**config.mk**
```make
export PLATFORM = ihp-sg13g2
export DESIGN_NAME = ifetch
export DESIGN_NICKNAME = d
export VERILOG_FILES = /design/src/rtl/ifetch.sv
export SDC_FILE = /design/constraint.sdc
export NUM_CORES = 1
export LEC_CHECK = 0
export BUFFER_PORTS_ARGS = -buffer_cell sg13g2_buf_2
export CORE_ASPECT_RATIO = 0.6
export CORE_UTILIZATION = 45
export DETAILED_ROUTE_END_ITERATION = 10
export GPL_TIMING_DRIVEN = 0
export PLACE_DENSITY = 0.7
export SKIP_CTS_REPAIR_TIMING = 1
export SYNTH_ARGS = -nofsm -noshare
export SYNTH_HDL_FRONTEND = slang
export SYNTH_SLANG_ARGS = --single-unit
```
**constraint.sdc**
```tcl
create_clock -name clk -period 5.3 [get_ports clk]
set_clock_uncertainty 0.15 [all_clocks]
set_input_delay 0.265 -clock clk [delete_from_list [all_inputs] [get_ports clk]]
set_output_delay 0.265 -clock clk [all_outputs]
set_load 0.005 [all_outputs]
```
**src/rtl/ifetch.sv**
```systemverilog
// Instruction fetch unit.
// Owns the program counter, fetches instruction words over a
// request/ready handshake and presents each word with a one-cycle
// load strobe for the instruction register. PC redirects (relative
// branch, absolute jump) are taken only while idle.
//
// Handshake: imem_req_out is raised the cycle after a fetch is
// accepted and stays high, with imem_addr_out stable, until the first
// rising edge at which imem_ready_in is sampled high (that edge
// completes the transfer and captures imem_rdata_in) or until the
// wait budget runs out (the request is then withdrawn without a
// transfer). Ready is honoured on the very first request cycle.
module ifetch #(
  parameter logic [15:0] RESET_PC = 16'h0000,
  parameter int unsigned MAX_WAIT = 255
) (
  input  logic        clk,
  input  logic        rst,
  input  logic        fetch_in,
  input  logic        branch_in,
  input  logic [15:0] ia_in,
  input  logic        jump_in,
  input  logic [15:0] jaddr_in,
  input  logic [15:0] imem_rdata_in,
  input  logic        imem_ready_in,
  output logic        imem_req_out,
  output logic [15:0] imem_addr_out,
  output logic [15:0] ins_out,
  output logic        il_out,
  output logic [15:0] pc_out,
  output logic        busy_out,
  output logic        err_out,
  output logic [1:0]  state_dbg
);

  typedef enum logic [1:0] {
    IDLE = 2'd0,
    REQ  = 2'd1,
    LOAD = 2'd2
  } state_t;

  // Wait count at which one more unanswered request cycle aborts.
  localparam logic [15:0] WAIT_LAST = 16'(MAX_WAIT - 1);

  state_t      state;
  state_t      state_nx;
  logic [15:0] pc;
  logic [15:0] pc_nx;
  logic [15:0] pc_tgt;
  logic [15:0] ins;
  logic [15:0] ins_nx;
  logic [15:0] wait_cnt;
  logic [15:0] wait_nx;
  logic        req;
  logic        req_nx;
  logic        il;
  logic        il_nx;
  logic        busy;
  logic        busy_nx;
  logic        err;
  logic        err_nx;

  // Redirect target seen from IDLE: jump beats branch, branch wraps mod 2^16.
  always_comb begin
    pc_tgt = pc;
    if (jump_in) begin
      pc_tgt = jaddr_in;
    end else if (branch_in) begin
      pc_tgt = pc + ia_in;
    end
  end

  // Next-state and next-output logic for the fetch sequencer.
  always_comb begin
    state_nx = state;
    pc_nx    = pc;
    ins_nx   = ins;
    wait_nx  = wait_cnt;
    req_nx   = req;
    err_nx   = err;
    unique case (state)
      IDLE: begin
        // A redirect and a fetch together fetch from the new target,
        // because the address register is loaded with pc_tgt.
        pc_nx   = pc_tgt;
        wait_nx = '0;
        if (fetch_in) begin
          state_nx = REQ;
          req_nx   = 1'b1;
        end else begin
          req_nx   = 1'b0;
        end
      end
      REQ: begin
        if (imem_ready_in) begin
          ins_nx   = imem_rdata_in;
          pc_nx    = pc + 16'd1;
          req_nx   = 1'b0;
          wait_nx  = '0;
          state_nx = LOAD;
        end else if (wait_cnt == WAIT_LAST) begin
          // Budget exhausted: give up, keep PC and instruction word.
          err_nx   = 1'b1;
          req_nx   = 1'b0;
          wait_nx  = '0;
          state_nx = IDLE;
        end else begin
          wait_nx  = wait_cnt + 16'd1;
        end
      end
      LOAD: begin
        req_nx   = 1'b0;
        state_nx = IDLE;
      end
      default: begin
        req_nx   = 1'b0;
        wait_nx  = '0;
        state_nx = IDLE;
      end
    endcase
    // Strobe and busy are registered images of the state being entered.
    il_nx   = (state_nx == LOAD);
    busy_nx = (state_nx != IDLE);
  end

  // State, datapath and registered outputs.
  always_ff @(posedge clk or posedge rst) begin
    if (rst) begin
      state    <= IDLE;
      pc       <= RESET_PC;
      ins      <= '0;
      wait_cnt <= '0;
      req      <= 1'b0;
      il       <= 1'b0;
      busy     <= 1'b0;
      err      <= 1'b0;
    end else begin
      state    <= state_nx;
      pc       <= pc_nx;
      ins      <= ins_nx;
      wait_cnt <= wait_nx;
      req      <= req_nx;
      il       <= il_nx;
      busy     <= busy_nx;
      err      <= err_nx;
    end
  end

  // The memory address is the PC itself, so the two can never disagree.
  assign imem_req_out  = req;
  assign imem_addr_out = pc;
  assign pc_out        = pc;
  assign ins_out       = ins;
  assign il_out        = il;
  assign busy_out      = busy;
  assign err_out       = err;
  assign state_dbg     = state;

endmodule
```
==> impl_metrics.yaml, run 1 <==
worst_setup_path:
  critical_path_class: "reg -> reg"
  cp.arrival_ns: 2.37
  crit_path_start_kind: "register"
  end_kind: "register"
  critPathMaxFanout: 8
  cp.required_ns: 5.19
timing:
  final-setup-viol-count: 0
  worst_pin_slew_ns: 0.259
  fin_crit_ns: 2.48
  slew_headroom_pct: 89.7
  hold_viol_final: 0
  maxSlewViolCount: 0
  clock.fmax_ghz: 0.403
  period_share_pct: 46.9
  drv_fanout: 0
  fin_tns_setup_ns: 0
  grt_setup_unrepaired: "no"
placement:
  port_buffers: 106
  place_congestion: 0.517
  placed_cell_area_mm2: 0.00752
  hpwlAfterDp_um: 12100
  place_inst: 547
floorplanning:
  die_h_um: 127
  core_mm2: 0.0139
  initial_core_util_pct: 45.9
  rows: 24
  io_pins: 108
  die-area_mm2: 0.0240
  n_tap_cell: 0
  fp.dieW_um: 189
drt:
  vias: 3325
  drc: 0
  ant_nets: 0
  dr.pass1.iters: 4
  drt-total-wl_um: 14800
  drt_iter0_markers: 139
  wl_per_cell_um: 26.5
  viasPerCell: 5.95
logic_synthesis:
  synth_top_cell_by_area: "dfrbpq_1"
  syn_nets: 469
  synthTopCellsByCount: "dfrbpq_1, o21ai_1, nor2_1"
  netlist.area_leader.share_pct: 40.8
  ys_seq_elements: 53
  ys_types: 30
  syn_area_per_cell_um2: 15.4
  ys_seq_area_share_pct: 40.8
  syn_inst: 415
  yosysWarnings: 1
  synth.most_common_cell: "dfrbpq_1"
  synth-main-ff-cell: "dfrbpq_1"
  synth_area_mm2: 0.00637
  synthTopCellsByArea: "dfrbpq_1, o21ai_1, mux2_1, xnor2_1, nor2_1"
final_layout:
  stdcell_count: 559
  fin_nets: 612
  area_delta_synth_final_pct: 21.6
  fillCellCount: 812
  design_area_mm2: 0.00775
  drive_gt1_share_pct: 23.3
  antenna_cells: 0
power:
  sw_frac_of_total_pct: 30.3
  p_comb_share_pct: 42.7
  internal_power_mw: 1.25
  power_mw: 1.79
  p_per_area_mw_per_mm2: 231
  p_clk_share_pct: 12.8
  ir_drop_mv: 5.68
  p_switching_mw: 0.543
  power_leakage_nw: 424
  p_seq_share_pct: 44.5
global_route:
  grt_overflow: 0
  grt.total_usage_pct: 8.29
  grt_pass1_vias: 3544
  grt_max_degree: 9
  antenna_found_initial: 0
  grt_pass1_wl_um: 23000
cts:
  htree_num_levels: 3
  cts_buffer_depth: 2
  clk_pin_slew_worst_paths_ns: 0.04
  clk_latency_ns: 0.18
  cts_tree: "done"
  cts_sinks: 53
  numCtsBuffers: 9
  clock-root-buffer: "buf_8"
hold_path:
  hp-class: "in -> reg"
run_status:
  outcome: "finished clean"
job:
  maxCapViolations: 0
## routing by layer
layer   GRT usage [%]  wire length [um]  up-vias
Metal4              0               134        2
Metal3           14.6              7130       42
Metal2           19.1              7520     1553
Metal5              0                 1        -
Metal1              -                 -     1728
## cell usage in the layout, fill, tap and decap left out, types with 5 or more instances in the layout
cell type and n:
nand2b_1 7, and2_1 14, nand2_1 32, dfrbpq_1 53, nand4_1 5, xnor2_1 25, a21o_1 11, buf_4 6
nor2_1 34, o21ai_1 41, buf_8 14, a21oi_1 27, inv_1 24, a22oi_1 15, mux2_1 20, buf_1 55
xor2_1 16, nand3_1 13, and3_1 10, a221oi_1 5, buf_2 108
## per-stage QoR
step / util (%) / setup WS, ns / hold slack, ns
floorplan: - / 3.29 / 0.120
global placement: 52.8 / 3.02 / 0.126
detailed placement: 54.1 / 2.82 / 0.130
CTS: 55.8 / 2.81 / 0.118
global route: 55.8 / 2.59 / 0.120
finish: 55.8 / 2.82 / 0.129
## worst paths after layout
| path | from | to | slack (ns) | cells after the start |
|---|---|---|---|---|
| worst min register to register | err_out$_DFFE_PP0P_ | err_out$_DFFE_PP0P_ | 0.13 | 1 |
| worst min-delay path | jaddr_in[0] | imem_addr_out[0]$_DFFE_PP0P_ | 0.13 | 3 |
| min in group asynchronous | rst | wait_cnt[5]$_DFFE_PP0N_ | 0.49 | 4 |
| worst max-delay path | imem_addr_out[0]$_DFFE_PP0P_ | imem_addr_out[15]$_DFFE_PP0P_ | 2.82 | 13 |
| worst max register to register | imem_addr_out[0]$_DFFE_PP0P_ | imem_addr_out[15]$_DFFE_PP0P_ | 2.82 | 13 |
| max in group asynchronous | rst | ins_out[2]$_DFFE_PP0P_ | 3.92 | 6 |
## worst max-delay path, cell delays in order (launching register included)
cell and delay [ns]:
dfrbpq_1 0.22, buf_8 0.09, buf_1 0.16, a22oi_1 0.11, or3_1 0.18, a22oi_1 0.16
nand4_1 0.26, nand4_1 0.10, nand4_1 0.24, a221oi_1 0.14, nand3b_1 0.12, o21ai_1 0.13
mux2_1 0.15, a221oi_1 0.13
## state kept, by name (all words and copies together), names as in the netlist
name           cells
busy_out           1
err_out            1
il_out             1
imem_addr_out     16
imem_req_out       1
ins_out           16
state_dbg          1
wait_cnt          16
## cells by family (layout without fill, tap and decap cells)
logic type | Yosys count | after routing | share of synthesized area [%]
buf+inv | 65 | 209 | 9.49
simple gates | 137 | 137 | 19.1
compound gates | 99 | 99 | 15.6
flops | 53 | 53 | 40.8
xor+xnor | 41 | 41 | 9.34
mux | 20 | 20 | 5.70
## layout make-up
cell class              instances  area, um2  area share, %
repair buffers                132       1150           14.8
flip-flops and latches         53       2600           33.5
inverters                      22        125           1.62
plain buffers                  43        479           6.18
clock inverters                 3       16.3          0.211
multi-input cells             297       3170           40.9
clock buffers                   9        212           2.74
## power groups by stage
stage                     logic, mW  clock network, mW  registers, mW
after floorplan               0.487                  0          0.790
after global placement        0.726                  0          0.799
after global routing          0.845              0.246          0.814
final                         0.765              0.229          0.798
after CTS                     0.765              0.232          0.799
after detailed placement      0.763                  0          0.802
Note: power is estimated with default switching activity, not from simulation.
==> run 2, diff against run 1 <==
--- a/config.mk
+++ b/config.mk
@@ -10,7 +10,7 @@
 export CORE_UTILIZATION = 45
 export DETAILED_ROUTE_END_ITERATION = 10
 export GPL_TIMING_DRIVEN = 0
-export PLACE_DENSITY = 0.7
+export PLACE_DENSITY = 0.73
 export SKIP_CTS_REPAIR_TIMING = 1
 export SYNTH_ARGS = -nofsm -noshare
 export SYNTH_HDL_FRONTEND = slang
==> constraint.sdc (replaced) <==
create_clock -name clk -period 1.99 [get_ports clk]
set_clock_uncertainty 0.15 [all_clocks]
set_input_delay 0.0995 -clock clk [delete_from_list [all_inputs] [get_ports clk]]
set_output_delay 0.0995 -clock clk [all_outputs]
set_load 0.005 [all_outputs]
==> run 2 against run 1 <==
  * The flow now finishes with violations (negative setup slack)
  * Die area unchanged
  * Global-route usage decreased by 0.27 points
  * Combinational power increased to 2.9 times the previous value
  * Critical path type unchanged
==> impl_metrics.yaml, run 2 (synthesized netlist as in run 1, its figures left out) <==
worst_setup_path:
  regToRegSetupSlack_ns: -0.14
  end_kind: "register"
  slowest_delay_ns: 0.22
  cp.arrival_ns: 2.02
  critical_path.most_common_cell: "nand4_1"
  critPathMaxFanout: 5
  crit_buf_inv: 3
  critical_path_class: "reg -> reg"
  worstPathCellList: "buf_16, a22oi_1, or3_1, a22oi_1, nand4_1, buf_2, nand4_1, nand4_1, a221oi_1, nand3b_1, o21ai_1, buf_1, xnor2_1, o21ai_1"
  cp.required_ns: 1.88
  crit_family: "simple AND/OR/NAND/NOR gates"
  critPathSlowestCell: "dfrbpq_2"
  crit_path_start_kind: "register"
global_route:
  grt.total_usage_pct: 8.02
  grt_pass1_vias: 3373
  grt_pass1_wl_um: 22100
  grt_max_degree: 9
  antenna_found_initial: 0
  grt_overflow: 0
timing:
  period_share_pct: 107
  final-setup-viol-count: 4
  hold_viol_final: 0
  maxSlewViolCount: 0
  worst_pin_slew_ns: 0.261
  grt_setup_unrepaired: "yes"
  setup_slack_ns: -0.140
  clock.fmax_ghz: 0.469
  fin_crit_ns: 2.13
  slew_headroom_pct: 89.6
  drv_fanout: 0
floorplanning:
  die_h_um: 127
  rows: 24
  io_pins: 108
  n_tap_cell: 0
  die-area_mm2: 0.0240
  fp.dieW_um: 189
  initial_core_util_pct: 45.9
  core_mm2: 0.0139
power:
  ir_drop_mv: 12.8
  p_clk_share_pct: 12.1
  p_per_area_mw_per_mm2: 594
  p_switching_mw: 1.49
  p_seq_share_pct: 43.3
  internal_power_mw: 3.43
  power_mw: 4.93
  sw_frac_of_total_pct: 30.3
  power_leakage_nw: 409
  p_comb_share_pct: 44.6
placement:
  placed_cell_area_mm2: 0.00752
  place_inst: 547
  dpl_worst_slack_ns: -0.449
  port_buffers: 106
  place_congestion: 0.515
  hpwlAfterDp_um: 11900
cts:
  cts_tree: "done"
  clk_latency_ns: 0.17
  cts_buffer_depth: 2
  cts_sinks: 53
  clock-root-buffer: "buf_8"
  htree_num_levels: 3
  clk_pin_slew_worst_paths_ns: 0.03
  numCtsBuffers: 9
final_layout:
  final_common_cell: "buf_2"
  antenna_cells: 0
  stdcell_count: 603
  fin_nets: 656
  drive_gt1_share_pct: 24.0
  design_area_mm2: 0.00829
  area_delta_synth_final_pct: 30.1
  regArea_mm2: 0.00260
  final_cell_mix: "buf_2, buf_1, dfrbpq_1, o21ai_1, nor2_1"
  multi_input_area_mm2: 0.00319
  fillCellCount: 741
drt:
  viasPerCell: 5.77
  vias: 3481
  wl_per_cell_um: 25.3
  drt-total-wl_um: 15300
  dr.pass1.iters: 4
  drt_iter0_markers: 140
  drc: 0
  ant_nets: 0
run_status:
  outcome: "finished, violations left"
  violations: "negative setup slack"
hold_path:
  hp-class: "in -> reg"
job:
  maxCapViolations: 0
==> run 2: metal layers <==
metal	global-route usage [%]	vias to the layer above	routed length, um
Metal5	0	-	0
Metal4	0.0195	2	269
Metal3	14.0	75	7140
Metal2	18.6	1584	7870
Metal1	-	1820	-
==> run 2: layout make-up <==
type / instances / area share (%)
timing repair buffer: 177 / 20.3
buffer: 42 / 5.56
multi-input combinational: 297 / 38.5
clock buffer: 9 / 2.56
clock inverter: 3 / 0.197
sequential: 53 / 31.4
inverter: 22 / 1.51
==> run 2: worst min-delay path: stages <==
cell and delay (ns):
buf_2 0.09, nand2b_1 0.09, a21oi_1 0.05
==> run 2: worst paths after layout <==
kind | cells past startpoint | end | startpoint
setup / recovery | 14 | imem_addr_out[14]$_DFFE_PP0P_ | imem_addr_out[0]$_DFFE_PP0P_
hold / removal | 3 | wait_cnt[8]$_DFFE_PP0N_ | imem_ready_in
setup reg to reg | 14 | imem_addr_out[14]$_DFFE_PP0P_ | imem_addr_out[0]$_DFFE_PP0P_
hold reg to reg | 1 | err_out$_DFFE_PP0P_ | err_out$_DFFE_PP0P_
max in group asynchronous | 5 | ins_out[0]$_DFFE_PP0P_ | rst
min in group asynchronous | 3 | wait_cnt[2]$_DFFE_PP0N_ | rst
==> run 2: per-stage QoR <==
stage | TNS, ns | util, % | hold WS [ns]
finish | -0.420 | 59.7 | 0.0433
CTS | -2.06 | 55.8 | -0.0468
global route | -1.18 | 59.7 | 0.0579
global placement | -0.579 | 52.8 | 0.125
detailed placement | -1.91 | 54.2 | 0.130
floorplan | 0 | - | 0.0561
==> run 2: power by group through the flow <==
stage               registers, mW  clock network (mW)  logic, mW
global placement             2.13                   0       1.93
CTS                          2.13               0.607       2.04
floorplan                    2.10                   0       1.30
finish                       2.13               0.595       2.20
global route                 2.17               0.638       2.40
detailed placement           2.14                   0       2.03
==> run 3, diff against run 2 <==
--- a/config.mk
+++ b/config.mk
@@ -7,10 +7,9 @@
 export LEC_CHECK = 0
 export BUFFER_PORTS_ARGS = -buffer_cell sg13g2_buf_2
 export CORE_ASPECT_RATIO = 0.6
-export CORE_UTILIZATION = 45
+export CORE_UTILIZATION = 30
 export DETAILED_ROUTE_END_ITERATION = 10
 export GPL_TIMING_DRIVEN = 0
-export PLACE_DENSITY = 0.73
 export SKIP_CTS_REPAIR_TIMING = 1
 export SYNTH_ARGS = -nofsm -noshare
 export SYNTH_HDL_FRONTEND = slang
==> run 3 against run 2 <==
  * The run still ends with negative setup slack unresolved
  * Global-route usage down 1.8 points
  * Fmax shrank 4.9%
  * Sequential share of layout area shrank 0.069 points
==> impl_metrics.yaml, run 3 (synthesized netlist as in run 1, its figures left out) <==
timing:
  setup_slack_ns: -0.249
  clock.fmax_ghz: 0.447
  maxSlewViolCount: 0
  period_share_pct: 113
  slew_headroom_pct: 88.8
  worst_pin_slew_ns: 0.280
  drv_fanout: 0
  fin_crit_ns: 2.24
  final-setup-viol-count: 7
  holdWs_ns: 0.0419
  hold_viol_final: 0
  grt_setup_unrepaired: "yes"
cts:
  numCtsBuffers: 9
  cts_tree: "done"
  clk_pin_slew_worst_paths_ns: 0.03
  htree_num_levels: 3
  clk_latency_ns: 0.18
  cts_buffer_depth: 2
  clock-root-buffer: "buf_8"
  cts_sinks: 53
floorplanning:
  fp.dieW_um: 223
  core_mm2: 0.0206
  die_h_um: 148
  initial_core_util_pct: 31.0
  n_tap_cell: 0
  io_pins: 108
  rows: 29
  die-area_mm2: 0.0330
drt:
  dr.pass1.iters: 4
  vias: 3429
  viasPerCell: 5.68
  drc: 0
  ant_nets: 0
  wl_per_cell_um: 26.4
  drt_iter0_markers: 142
  drt-total-wl_um: 15900
placement:
  hpwlAfterDp_um: 12700
  port_buffers: 106
  place_congestion: 0.536
  place_inst: 547
worst_setup_path:
  r2r_cells: 14
  cp.arrival_ns: 2.13
  crit_path_start_kind: "register"
  critPathMaxFanout: 5
  end_kind: "register"
  cp.required_ns: 1.88
  critical_path_class: "reg -> reg"
final_layout:
  antenna_cells: 0
  stdcell_count: 604
  final_cell_mix: "buf_2, buf_1, dfrbpq_1, o21ai_1"
  drive_gt1_share_pct: 24.2
  fin_nets: 657
  final_common_cell: "buf_2"
  area_delta_synth_final_pct: 30.4
power:
  p_per_area_mw_per_mm2: 595
  power_leakage_nw: 808
  ir_drop_mv: 8.24
  power_mw: 4.95
job:
  maxCapViolations: 0
global_route:
  grt.total_usage_pct: 6.20
  grt_pass1_vias: 3437
  antenna_found_initial: 0
  grt_max_degree: 9
  grt_overflow: 0
  grt_pass1_wl_um: 23300
hold_path:
  hp-class: "in -> reg"
  hold_depth: 3
run_status:
  outcome: "finished, violations left"
  violations: "negative setup slack"
-- run 3: cell count changes in the layout (fill, tap and decap cells not counted) --
cell     before  now
buf_2       111  110
nor3_1        4    3
nor2_2        1    2
nor2_1       33   32
nor3_2        0    1
a21oi_1      26   27
a21oi_2       1    0
buf_1        77   78
buf_4         7    8
-- run 3: cell type report --
cell class | instances | area (um2)
Clock inverter | 3 | 16.3
Fill cell | 1338 | 12300
Multi-Input combinational cell | 297 | 3190
Buffer | 42 | 455
Clock buffer | 9 | 212
Inverter | 22 | 125
Sequential cell | 53 | 2600
Timing Repair Buffer | 178 | 1700
-- run 3: metrics by stage --
step | setup TNS [ns] | area (um2) | worst slack (ns) | utilization, %
6_report | -0.973 | 8310 | -0.249 | 40.4
5_1_grt | -2.22 | 8310 | -0.413 | 40.4
4_1_cts | -2.87 | 7750 | -0.676 | 37.7
3_5_place_dp | -2.72 | 7520 | -0.659 | 36.6
3_3_place_gp | -0.797 | 7330 | -0.310 | 35.6
2_1_floorplan | 0 | 6370 | 0.00870 | -
-- run 3: layer usage --
layer	wire [um]	global-route usage, %	up-vias
Metal1	-	-	1824
Metal2	8290	14.2	1545
Metal3	7370	10.9	58
Metal4	282	0	2
Metal5	9	0	-
-- run 3: report_power, final --
| part | switching, mW | internal (mW) |
|---|---|---|
| logic | 1.03 | 1.18 |
| registers | 0.204 | 1.93 |
| clock network | 0.266 | 0.338 |
-- run 3: worst max-delay path, cell delays in order, from the launching register on --
cell      delay, ns
dfrbpq_2       0.20
buf_16         0.08
a22oi_1        0.11
or3_1          0.16
nand3_1        0.16
nand4_1        0.08
buf_2          0.10
nand4_1        0.13
nand4_1        0.08
buf_4          0.10
a221oi_1       0.04
nand3b_1       0.15
o21ai_1        0.20
mux2_1         0.20
a221oi_1       0.14
-- run 3: final timing paths --
path	start	endpoint	slack, ns
worst max-delay path	imem_addr_out[0]$_DFFE_PP0P_	imem_addr_out[15]$_DFFE_PP0P_	-0.25
worst min-delay path	imem_ready_in	wait_cnt[8]$_DFFE_PP0N_	0.04
min in group asynchronous	rst	imem_addr_out[8]$_DFFE_PP0P_	0.13
worst min register to register	err_out$_DFFE_PP0P_	err_out$_DFFE_PP0P_	0.14
worst max register to register	imem_addr_out[0]$_DFFE_PP0P_	imem_addr_out[15]$_DFFE_PP0P_	-0.25
max in group asynchronous	rst	ins_out[15]$_DFFE_PP0P_	0.76
